## src/rtl/cpu_run_ctrl.sv

```systemverilog
// Run/step/halt sequencer for the single-cycle MIPS core: debounces RUN/STEP,
// drives the global core enable and interprets retired exit/LED syscalls.
module cpu_run_ctrl #(
    parameter int unsigned DEBOUNCE_CYCLES = 4,
    parameter logic [31:0] EXIT_CODE       = 32'd10,
    parameter logic [31:0] LED_CODE        = 32'd34
) (
    input  logic        clk,
    input  logic        rst,
    input  logic        btn_run,
    input  logic        btn_step,
    input  logic        syscall_valid,
    input  logic [31:0] syscall_code,
    input  logic [31:0] syscall_arg,
    output logic        cpu_en,
    output logic [2:0]  run_state,
    output logic        halted,
    output logic [31:0] led_data,
    output logic        led_valid,
    output logic [31:0] cycles_run
);

    localparam int unsigned CW = $clog2(DEBOUNCE_CYCLES);
    localparam logic [CW-1:0] CNT_MAX = CW'(DEBOUNCE_CYCLES - 1);

    typedef enum logic [2:0] {
        S_IDLE  = 3'd0,
        S_RUN   = 3'd1,
        S_PAUSE = 3'd2,
        S_STEP  = 3'd3,
        S_HALT  = 3'd4
    } state_t;

    state_t        r_state;
    state_t        w_next;
    logic [1:0]    w_raw;
    logic [1:0]    r_lvl;
    logic [1:0]    r_lvl_q;
    logic [CW-1:0] r_cnt [2];
    logic [1:0]    w_pulse;
    logic          w_run_pulse;
    logic          w_step_pulse;
    logic          w_sys_exit;
    logic          w_sys_led;
    logic [31:0]   r_led_data;
    logic          r_led_valid;
    logic [31:0]   r_cycles_run;

    // Index 0 is RUN, index 1 is STEP.
    assign w_raw        = {btn_step, btn_run};
    assign w_pulse      = r_lvl & ~r_lvl_q;
    assign w_run_pulse  = w_pulse[0];
    assign w_step_pulse = w_pulse[1];

    always_ff @(posedge clk) begin
        if (rst) begin
            r_lvl   <= '0;
            r_lvl_q <= '0;
            for (int unsigned i = 0; i < 2; i++) begin
                r_cnt[i] <= '0;
            end
        end else begin
            r_lvl_q <= r_lvl;
            for (int unsigned i = 0; i < 2; i++) begin
                if (w_raw[i] != r_lvl[i]) begin
                    if (r_cnt[i] == CNT_MAX) begin
                        r_lvl[i] <= w_raw[i];
                        r_cnt[i] <= '0;
                    end else begin
                        r_cnt[i] <= r_cnt[i] + CW'(1);
                    end
                end else begin
                    r_cnt[i] <= '0;
                end
            end
        end
    end

    assign cpu_en     = (r_state == S_RUN) || (r_state == S_STEP);
    assign w_sys_exit = syscall_valid && cpu_en && (syscall_code == EXIT_CODE);
    assign w_sys_led  = syscall_valid && cpu_en && (syscall_code == LED_CODE);

    always_comb begin
        w_next = r_state;
        case (r_state)
            S_IDLE, S_PAUSE: begin
                if (w_run_pulse)       w_next = S_RUN;
                else if (w_step_pulse) w_next = S_STEP;
            end
            S_RUN: begin
                if (w_sys_exit)       w_next = S_HALT;
                else if (w_run_pulse) w_next = S_PAUSE;
            end
            S_STEP:  w_next = w_sys_exit ? S_HALT : S_PAUSE;
            S_HALT:  w_next = S_HALT;
            default: w_next = S_IDLE;
        endcase
    end

    always_ff @(posedge clk) begin
        if (rst) begin
            r_state      <= S_IDLE;
            r_led_data   <= '0;
            r_led_valid  <= 1'b0;
            r_cycles_run <= '0;
        end else begin
            r_state     <= w_next;
            r_led_valid <= w_sys_led;
            if (w_sys_led) begin
                r_led_data <= syscall_arg;
            end
            if (cpu_en) begin
                r_cycles_run <= r_cycles_run + 32'd1;
            end
        end
    end

    assign run_state  = r_state;
    assign halted     = (r_state == S_HALT);
    assign led_data   = r_led_data;
    assign led_valid  = r_led_valid;
    assign cycles_run = r_cycles_run;

endmodule

```

## config.mk

```make
export PLATFORM = asap7
export DESIGN_NAME = cpu_run_ctrl
export DESIGN_NICKNAME = d
export VERILOG_FILES = /design/src/rtl/cpu_run_ctrl.sv
export SDC_FILE = /design/constraint.sdc
export NUM_CORES = 1
export LEC_CHECK = 0
export ABC_AREA = 1
export BUFFER_PORTS_ARGS = -buffer_cell BUFx3_ASAP7_75t_R
export CAP_MARGIN = 10
export CORE_ASPECT_RATIO = 1.75
export CORE_MARGIN = 1.2
export CORE_UTILIZATION = 58
export CORNER = BC
export CTS_BUF_LIST = BUFx8_ASAP7_75t_R
export DETAILED_ROUTE_END_ITERATION = 12
export PLACE_DENSITY = 0.9
export SYNTH_ARGS = -nofsm -noshare
export SYNTH_HDL_FRONTEND = slang
export SYNTH_SLANG_ARGS = --single-unit
```

## constraint.sdc

```tcl
# times in ps, capacitances in fF
create_clock -name clk -period 310 [get_ports clk]
set_input_delay 15.5 -clock clk [delete_from_list [all_inputs] [get_ports clk]]
set_output_delay 15.5 -clock clk [all_outputs]
set_load 1 [all_outputs]
```

==> results.sh, run 1 <==
export IMPL_status="finished clean"
export IMPL_peakVddDrop_mv=3.94
export IMPL_drc_errors=0
export IMPL_die_y_um=15.8
export IMPL_whs_path_depth=3
export IMPL_worst_setup_path_end_kind="register"
export IMPL_synth_area_leaders="DFFHQNx1 38%, AOI21x1 8.7%, NOR2x1 8.6%, OA21x2 6.4%, INVx1 6.2%"
export IMPL_synth_comb_area_leader="simple AND/OR/NAND/NOR gates"
export IMPL_total_leakage_power_nw=49.7
export IMPL_syn_nets=538
export IMPL_nFillCells=485
export IMPL_clk_latency_ps=41
export IMPL_wl_m4_um=128
export IMPL_num_rows=48
export IMPL_nets=722
export IMPL_finalSetupViolCount=0
export IMPL_core_area_um2=98.0
export IMPL_io_pins=139
export IMPL_ys_ff_latch=76
export IMPL_ys_flop_type="DFFHQNx1"
export IMPL_via_per_inst=5.93
export IMPL_initial_core_util=0.603
export IMPL_yosys_warnings=1
export IMPL_reg2reg_from="run_state[0]"
export IMPL_final_antenna_net_count=0
export IMPL_drtIter0Drc=32
export IMPL_finalCritPeriodShare=0.733
export IMPL_numCtsBuffers=9
export IMPL_cp_data_arrival_time_ps=264
export IMPL_post_drt_wl_per_cell_um=1.66
export IMPL_tns_ps=0
export IMPL_p_per_area_nw_per_um2=9580
export IMPL_r2r_end="led_data[30]"
export IMPL_power_frac_clock=0.403
export IMPL_ctsLongestPathBuffers=2
export IMPL_cts_num_sinks=76
export IMPL_seq_power_share=0.501
export IMPL_drv_slew=0
export IMPL_p_switching_w=0.000177
export IMPL_track_usage=0.0978
export IMPL_drive_gt1_frac=0.447
export IMPL_hold_violations=0
export IMPL_hold_start="syscall_arg[27]"
export IMPL_gr_max_usage_layer="M3"
export IMPL_hpwlAfterDp_um=977
export IMPL_cp_start_kind="register"
export IMPL_grt_remaining_overflow=0
export IMPL_yosys_area_share_simple=0.292
export IMPL_yosysSeqAreaShare=0.375
export IMPL_whs_endpoint="led_data[27]"
export IMPL_yosys_area_top_type="DFFHQNx1"
export IMPL_drt_m2_wl_um=431
export IMPL_switching_share=0.237
export IMPL_synth_compound_area_frac=0.219
export IMPL_postCtsHoldBufs=38
export IMPL_cts_setup_buffers=0
export IMPL_routed_wl_m3_um=636
export IMPL_grt_use_m2=0.193
export IMPL_mappedNetlistArea_um2=59.1
export IMPL_grt_max_degree=45
export IMPL_antenna_cells=0
export IMPL_place_congestion=0.529
export IMPL_wirelength_um=1250
export IMPL_syn_avg_cell_area_um2=0.126
export IMPL_dr_pass1_iters=4
export IMPL_rsz0062_at_grt="false"
export IMPL_path_max_fanout=25
export IMPL_dieArea_um2=158
export IMPL_power_frac_comb=0.096
export IMPL_yosys_cell_count_top_type="INVx1"
export IMPL_grt_pass1_wl_um=2020
export IMPL_clock_skew_ps=2.38
export IMPL_crit_type="reg -> reg"
export IMPL_required_ps=347
export IMPL_max_slew_margin=0.571
export IMPL_fmax_mhz=4400
export IMPL_cts_root_buf="BUFx8"
export IMPL_syn_inst=469
export IMPL_clk_pin_slew_ps=12
export IMPL_h_tree_depth=3
export IMPL_period_needed_ps=227
export IMPL_grt_pass1_vias=4474
export IMPL_post_synth_top_area_fraction=0.375
export IMPL_fin_util=0.795
export IMPL_cts_tree="built"
export IMPL_cts_resized=0
export IMPL_cap_violations=0
export IMPL_register_area_um2=22.2
export IMPL_hold_path_class="in -> reg"
export IMPL_ys_types=32
export IMPL_r2r_cells=7
export IMPL_synth_xor_area_frac=0.00543
export IMPL_die_w_um=10.0
export IMPL_tightest_slew_ps=137
export IMPL_p_int_w=0.000569
export IMPL_numPortBuffers=138
export IMPL_m3_usage=0.206
export IMPL_syn_to_final_growth_pct=31.9
export IMPL_synth_fa_ha_area_frac=0
export IMPL_rrSetupSlack_ps=83
export IMPL_vias=4471
export IMPL_async_reset_ff_frac=0
export IMPL_synthTopCellsByCount="84 x INVx1, 76 x DFFHQNx1, 58 x NOR2x1"
export IMPL_multi_input_area_um2=30.5
export IMPL_grt_util_m4=0.0399
==> cell families after synthesis <==
logic type / after synthesis
buffers and inverters: 108
XOR/XNOR: 2
AND/OR/NAND/NOR: 166
AO/OA/AOI/OAI: 117
flip-flops: 76
==> worst max-delay path: stages, from the launching register on <==
cell and delay, ps:
DFFHQNx1 56, NOR2x2 27, NAND2x2 16, NOR3x1 17, NAND2x2 34, BUFx6f 32, AOI21x1 10, OA21x2 18
==> layer usage <==
metal / vias to the layer above / share of wire
M1: 1840 / -
M2: 2326 / 0.34
M3: 252 / 0.51
M4: 53 / 0.10
M5: 0 / 0.043
M6: 0 / 0
M7: - / 0
==> area by class of cell <==
class	count	area share
Sequential cell	76	0.284
Clock inverter	6	0.00599
Timing Repair Buffer	190	0.206
Inverter	91	0.0533
Tap cell	96	0.0359
Clock buffer	10	0.0225
Multi-Input combinational cell	285	0.392
==> metrics by stage <==
step / hold slack [ps] / cell area (um2) / setup slack [ps] / power, W / std cells
2_1_floorplan: 21.1 / 59.1 / 118 / 0.000414 / 469
3_5_place_dp: 31.9 / 72.2 / 87.9 / 0.000444 / 690
6_report: 0.934 / 77.9 / 82.9 / 0.000746 / 754
4_1_cts: 0.0328 / 77.2 / 89.6 / 0.000745 / 744
3_3_place_gp: 31.7 / 72.2 / 93.1 / 0.000443 / 690
5_1_grt: 0.00338 / 77.9 / 79.2 / 0.000761 / 754
==> flip-flops by register name (all words and copies together), names as in the netlist <==
name and flops:
run_state 3, r_lvl 2, r_cnt 4, led_valid 1, led_data 32, cycles_run 32, r_lvl_q 2
==> how the worst max path moves through the flow <==
stage | startpoint | end | slack, ps
final | run_state[0] | led_data[30] | 83
after global routing | run_state[0] | led_data[30] | 79
after CTS | run_state[0] | led_data[0] | 90
after detailed placement | run_state[0] | led_data[30] | 88
after global placement | run_state[0] | led_data[2] | 93
after floorplan | run_state[0] | cycles_run[27] | 118
==> power by group through the flow <==
stage	Combinational [W]	Sequential, W	Clock [W]
after floorplan	0.0000286	0.000386	0
after global placement	0.0000570	0.000386	0
after detailed placement	0.0000579	0.000386	0
after CTS	0.0000692	0.000374	0.000302
after global routing	0.0000749	0.000374	0.000312
final	0.0000719	0.000374	0.000300
==> placed cells by master (no fill, tap or decap), drive strengths merged <==
cell,synthesis,routed
INV,91,97
NOR2,68,68
AND2,21,21
AND3,15,15
OAI21,19,19
OR3,1,1
XNOR2,2,2
AND4,1,1
OA21,37,37
OA211,6,6
AO21,9,9
DFFHQN,76,76
AOI21,44,44
NOR3,7,7
OR4,4,4
BUF,17,200
NAND3,14,14
NAND2,35,35
AOI211,2,2
Power figures use the tool's default switching activity.
==> inputs of run 2 (changes only) <==
Settings changed: CORE_UTILIZATION 58 to 49, PLACE_DENSITY 0.9 to 0.82.
Clock period 310 ps to 190 ps, I/O delays scaled along.
==> run 2 against run 1 <==
Effect of this change: power increased by 62%; combinational power is 78% higher; cell area is 5.2% higher; routed wire length shrank 0.16%; clock skew rose by 0.080 ps; sequential power rose by 63%; first-iteration DRC count up 75%; critical endpoint is now led_data[27]; largest power group unchanged.
==> results.sh, run 2 (synthesis gave the netlist of run 1 again) <==
export IMPL_fmax_mhz=5480
export IMPL_cap_violations=0
export IMPL_syn_to_final_growth_pct=38.7
export IMPL_required_ps=223
export IMPL_layout_commonest_cell="BUFx3"
export IMPL_nets=764
export IMPL_cp_data_arrival_time_ps=215
export IMPL_p_switching_w=0.000290
export IMPL_p_int_w=0.000915
export IMPL_place_congestion=0.523
export IMPL_dr_pass1_iters=2
export IMPL_drtIter0Drc=56
export IMPL_dieArea_um2=181
export IMPL_clock_skew_ps=2.46
export IMPL_num_rows=53
export IMPL_cts_tree="built"
export IMPL_worst_setup_path_end_kind="register"
export IMPL_cp_slowest_cell="DFFHQNx2"
export IMPL_power_total_w=0.00121
export IMPL_via_per_inst=5.62
export IMPL_core_area_um2=117
export IMPL_finalSetupViolCount=0
export IMPL_numPortBuffers=138
export IMPL_clk_pin_slew_ps=13
export IMPL_max_slew_margin=0.768
export IMPL_numCtsBuffers=9
export IMPL_hpwlAfterDp_um=994
export IMPL_drive_gt1_frac=0.483
export IMPL_post_drt_wl_per_cell_um=1.55
export IMPL_antenna_cells=0
export IMPL_hold_violations=0
export IMPL_track_usage=0.0885
export IMPL_finalCritPeriodShare=0.960
export IMPL_cts_setup_buffers=0
export IMPL_initial_core_util=0.503
export IMPL_tns_ps=0
export IMPL_wirelength_um=1250
export IMPL_drv_slew=0
export IMPL_drc_errors=0
export IMPL_switching_share=0.241
export IMPL_vias=4531
export IMPL_stdcell_count=806
export IMPL_nFillCells=607
export IMPL_placed_cells=724
export IMPL_grt_remaining_overflow=0
export IMPL_ctsLongestPathBuffers=2
export IMPL_hold_path_class="in -> reg"
export IMPL_clk_latency_ps=40
export IMPL_fin_util=0.698
export IMPL_cp_start_kind="register"
export IMPL_layout_common_cells="159 x BUFx3, 85 x INVx1, 74 x DFFHQNx1, 66 x BUFx2, 58 x NOR2x1"
export IMPL_crit_type="reg -> reg"
export IMPL_io_pins=139
export IMPL_die_y_um=16.9
export IMPL_grt_pass1_vias=4785
export IMPL_peakVddDrop_mv=5.97
export IMPL_power_frac_comb=0.106
export IMPL_holdWs_ps=1.94
export IMPL_seq_power_share=0.506
export IMPL_cts_root_buf="BUFx8"
export IMPL_grt_pass1_wl_um=2080
export IMPL_final_antenna_net_count=0
export IMPL_period_needed_ps=182
export IMPL_grt_max_degree=45
export IMPL_tightest_slew_ps=74.2
export IMPL_p_per_area_nw_per_um2=14700
export IMPL_crit_chain="BUFx6f, NOR2x2, NAND2x2, NOR3x1, NAND2x2, BUFx6f, AOI21x1, OA21x2"
export IMPL_power_frac_clock=0.388
export IMPL_h_tree_depth=3
export IMPL_path_max_fanout=24
export IMPL_total_leakage_power_nw=54.6
export IMPL_max_stage_delay_ps=49
export IMPL_cts_num_sinks=76
export IMPL_status="finished clean"
export IMPL_die_w_um=10.7
## run 2: repair_timing
action	4_1_cts	5_1_grt
hold buffers	66	0
gates resized for setup	0	2
setup endpoints to repair	0	7
hold endpoints to repair	34	0
## run 2: worst max-delay path: cells and delay by family, from the launching register on
family	cells	cell delay (ps)
DFF	1	49
and+or+nand+nor	4	47
buffers and inverters	2	40
AOI/OAI and AO/OA	2	30
## run 2: final cells by class
| class | instances | area [um2] | area share |
|---|---|---|---|
| multi-input combinational | 285 | 30.7 | 0.374 |
| inverter | 91 | 4.16 | 0.0507 |
| timing repair buffer | 232 | 19.7 | 0.241 |
| clock inverter | 7 | 0.525 | 0.00640 |
| sequential | 76 | 22.2 | 0.271 |
| clock buffer | 9 | 1.57 | 0.0192 |
| tap | 106 | 3.09 | 0.0377 |
## run 2: per-stage QoR
step / instance area [um2] / setup WS, ps
4_1_cts: 81.8 / 5.12
3_3_place_gp: 74.9 / 2.84
5_1_grt: 82.0 / -0.161
2_1_floorplan: 59.1 / 1.00
6_report: 82.0 / 7.62
3_5_place_dp: 74.9 / 0.982
## run 2: per-layer routing
layer  vias to the layer above  track usage  wire length [um]
M2                        2308        0.165               413
M7                           -            0                 0
M1                        1923            -                 -
M6                           0            0                 0
M3                         230        0.194               652
M4                          70       0.0310               115
M5                           0       0.0383                67
## run 2: power by group through the flow
stage               registers, W  clock network (W)   logic, W
CTS                     0.000610           0.000474   0.000128
detailed placement      0.000629                  0  0.0000975
floorplan               0.000630                  0  0.0000466
global route            0.000610           0.000494   0.000133
global placement        0.000629                  0  0.0000964
finish                  0.000610           0.000468   0.000128
## run 2: worst paths after layout
kind | to | slack, ps | startpoint | depth (start not counted)
worst max-delay path | led_data[27] | 8 | run_state[0] | 8
worst min-delay path | r_lvl[1] | 2 | btn_step | 3
worst max register to register | led_data[27] | 8 | run_state[0] | 8
worst min register to register | r_cnt[0][0] | 40 | r_cnt[0][0] | 1
==> inputs of run 3 (changes only) <==
Settings changed: ABC_AREA 1 to not set, CORE_UTILIZATION 49 to 47, PLACE_DENSITY 0.82 to 0.81.
Clock period 190 ps to 162 ps, I/O delays scaled along.
==> run 3 against run 2 <==
Effect of this change: the flow now finishes with violations (negative setup slack); cell count is 4.8% lower; sequential cell count stayed put; utilization is 5.1 points higher; via count is 2.5% higher; cell area is 4.1% lower; non-clock buffer count is 45 higher; count of clock-buffer cells in the layout is 1 higher; synthesized area is 15% lower; clock skew is 0.20 ps lower; clock power is 22% higher; setup slack worse by 40 ps; first-iteration DRC count is 45% higher.
==> results.sh, run 3 <==
export IMPL_status="finished, violations left"
export IMPL_failed_checks="negative setup slack"
export IMPL_drive_gt1_frac=0.574
export IMPL_layout_common_cells="190 x BUFx3, 75 x DFFHQNx1, 73 x INVx1, 69 x BUFx2, 36 x AO21x1"
export IMPL_initial_core_util=0.480
export IMPL_stdcell_count=767
export IMPL_cts_root_buf="BUFx8"
export IMPL_fin_util=0.748
export IMPL_ys_types=31
export IMPL_numPortBuffers=138
export IMPL_max_slew_margin=0.699
export IMPL_fin_area_um2=78.6
export IMPL_finalCritPeriodShare=1.20
export IMPL_synthTopCellsByCount="76 x DFFHQNx1, 74 x INVx1, 36 x AO21x1"
export IMPL_cap_violations=0
export IMPL_dr_pass1_iters=3
export IMPL_yosys_cell_count_top_type="DFFHQNx1"
export IMPL_hold_path_class="in -> reg"
export IMPL_dieArea_um2=164
export IMPL_cp_data_arrival_time_ps=227
export IMPL_layout_commonest_cell="BUFx3"
export IMPL_finalSetupViolCount=64
export IMPL_m3_usage=0.207
export IMPL_reg2reg_from="run_state[0]"
export IMPL_wirelength_um=1360
export IMPL_path_max_fanout=8
export IMPL_post_synth_top_area_fraction=0.440
export IMPL_required_ps=195
export IMPL_grt_util_m4=0.0388
export IMPL_core_area_um2=105
export IMPL_via_per_inst=6.05
export IMPL_hpwlAfterDp_um=930
export IMPL_yosysSeqAreaShare=0.440
export IMPL_nets=731
export IMPL_track_usage=0.100
export IMPL_period_needed_ps=194
export IMPL_placed_cells=666
export IMPL_mappedNetlistArea_um2=50.3
export IMPL_placed_area_um2=68.9
export IMPL_crit_chain="BUFx6f, OR4x2, BUFx6f, OR4x1, XNOR2x2, AND2x2"
export IMPL_peakVddDrop_mv=5.93
export IMPL_cp_startpoint="run_state[0]"
export IMPL_nFillCells=471
export IMPL_io_pins=139
export IMPL_drtIter0Drc=81
export IMPL_die_w_um=10.2
export IMPL_holdWs_ps=8.12
export IMPL_die_y_um=16.1
export IMPL_syn_inst=395
export IMPL_setup_slack_ps=-32.2
export IMPL_drc_errors=0
export IMPL_worst_path_buf_inv=2
export IMPL_clock_skew_ps=2.25
export IMPL_drv_slew=0
export IMPL_num_rows=50
export IMPL_p_per_area_nw_per_um2=19100
export IMPL_cts_num_sinks=76
export IMPL_clk_latency_ps=40
export IMPL_ys_ff_latch=76
export IMPL_syn_nets=464
export IMPL_rsz0062_at_grt="true"
export IMPL_hold_violations=0
export IMPL_grt_pass1_vias=4617
export IMPL_gr_max_usage_layer="M3"
export IMPL_synth_area_leaders="DFFHQNx1 44%, OA211x2 7.4%, INVx1 6.4%, AO21x1 6.3%, AND3x1 4.5%"
export IMPL_cp_slowest_cell="DFFHQNx2"
export IMPL_dp_slack_ps=-51.3
export IMPL_total_leakage_power_nw=61.1
export IMPL_cp_top_family="simple AND/OR/NAND/NOR gates"
export IMPL_final_antenna_net_count=0
export IMPL_clk_pin_slew_ps=12
export IMPL_path_common_cell="BUFx6f"
export IMPL_fmax_mhz=5150
export IMPL_vias=4643
export IMPL_grt_pass1_wl_um=2130
export IMPL_worst_setup_path_end_kind="register"
export IMPL_cts_tree="built"
export IMPL_register_area_um2=22.2
export IMPL_syn_avg_cell_area_um2=0.127
export IMPL_cp_start_kind="register"
export IMPL_ys_flop_type="DFFHQNx1"
export IMPL_syn_to_final_growth_pct=56.1
export IMPL_grt_max_degree=72
export IMPL_yosys_area_top_type="DFFHQNx1"
export IMPL_grt_remaining_overflow=0
export IMPL_yosys_warnings=1
export IMPL_grt_use_m2=0.197
export IMPL_async_reset_ff_frac=0
export IMPL_h_tree_depth=3
export IMPL_hold_start="btn_step"
export IMPL_numCtsBuffers=9
export IMPL_tightest_slew_ps=96.4
export IMPL_ctsLongestPathBuffers=2
export IMPL_post_drt_wl_per_cell_um=1.77
export IMPL_place_congestion=0.536
export IMPL_max_stage_delay_ps=48
export IMPL_antenna_cells=0
export IMPL_crit_type="reg -> reg"
export IMPL_multi_input_area_um2=23.6
run 3: cell types whose count changed after synthesis, sizes merged, moves of 21 or more:
cell,delta
OR3,+21
AOI21,-43
OA21,-34
AO21,+27
NAND2,-22
OA211,+26
NOR2,-62
run 3: path summary, 6_finish.rpt:
path | end | slack (ps) | cells past startpoint
worst max register to register | cycles_run[11] | -32 | 6
worst min-delay path | r_lvl[1] | 8 | 4
worst min register to register | run_state[1] | 46 | 1
worst max-delay path | cycles_run[11] | -32 | 6
run 3: layout make-up:
cell class,instances,area share
tap,100,0.0371
inverter,76,0.0429
sequential,76,0.282
multi-input combinational,222,0.301
timing repair buffer,277,0.309
clock inverter,6,0.00594
clock buffer,10,0.0223
run 3: timing repair:
item | in CTS | in global routing
setup endpoints to repair | 63 | 65
cloned | 4 | 2
resized for setup | 22 | 7
setup buffers | 5 | 7
hold buffers | 69 | 0
pin swaps | 42 | 18
hold endpoints to repair | 43 | 0
run 3: cells by family (layout without fill, tap and decap cells):
logic type	after synthesis	count (layout)	synth area share
XOR/XNOR	15	15	0.0484
flip-flops	76	76	0.440
AO/OA/AOI/OAI	89	89	0.187
buffers and inverters	97	369	0.101
AND/OR/NAND/NOR	118	118	0.223
run 3: per-layer routing:
metal / vias up / wire, um
M1: 1861 / -
M4: 74 / 158
M2: 2394 / 431
M3: 314 / 685
M5: 0 / 81
M6: 0 / 0
M7: - / 0
run 3: stage by stage:
step	power, W	TNS (ps)
after floorplan	0.000821	-1609
after global placement	0.000895	-1815
after detailed placement	0.000897	-1913
after CTS	0.00150	-1336
after global routing	0.00153	-1825
final	0.00150	-1583
run 3: worst register-to-register path: cells and delay by family (launching register included):
family / cells / stage delay [ps]
xor gates and xnor gates: 1 / 21
buffers and inverters: 2 / 37
DFF: 1 / 48
and+or+nand+nor: 3 / 81
run 3: power by group:
part	switching, W	internal, W	leakage (nW)
logic	0.0000691	0.000124	46.7
registers	0.00000898	0.000723	12.6
clock network	0.000275	0.000298	1.85
total	0.000353	0.00115	61.1
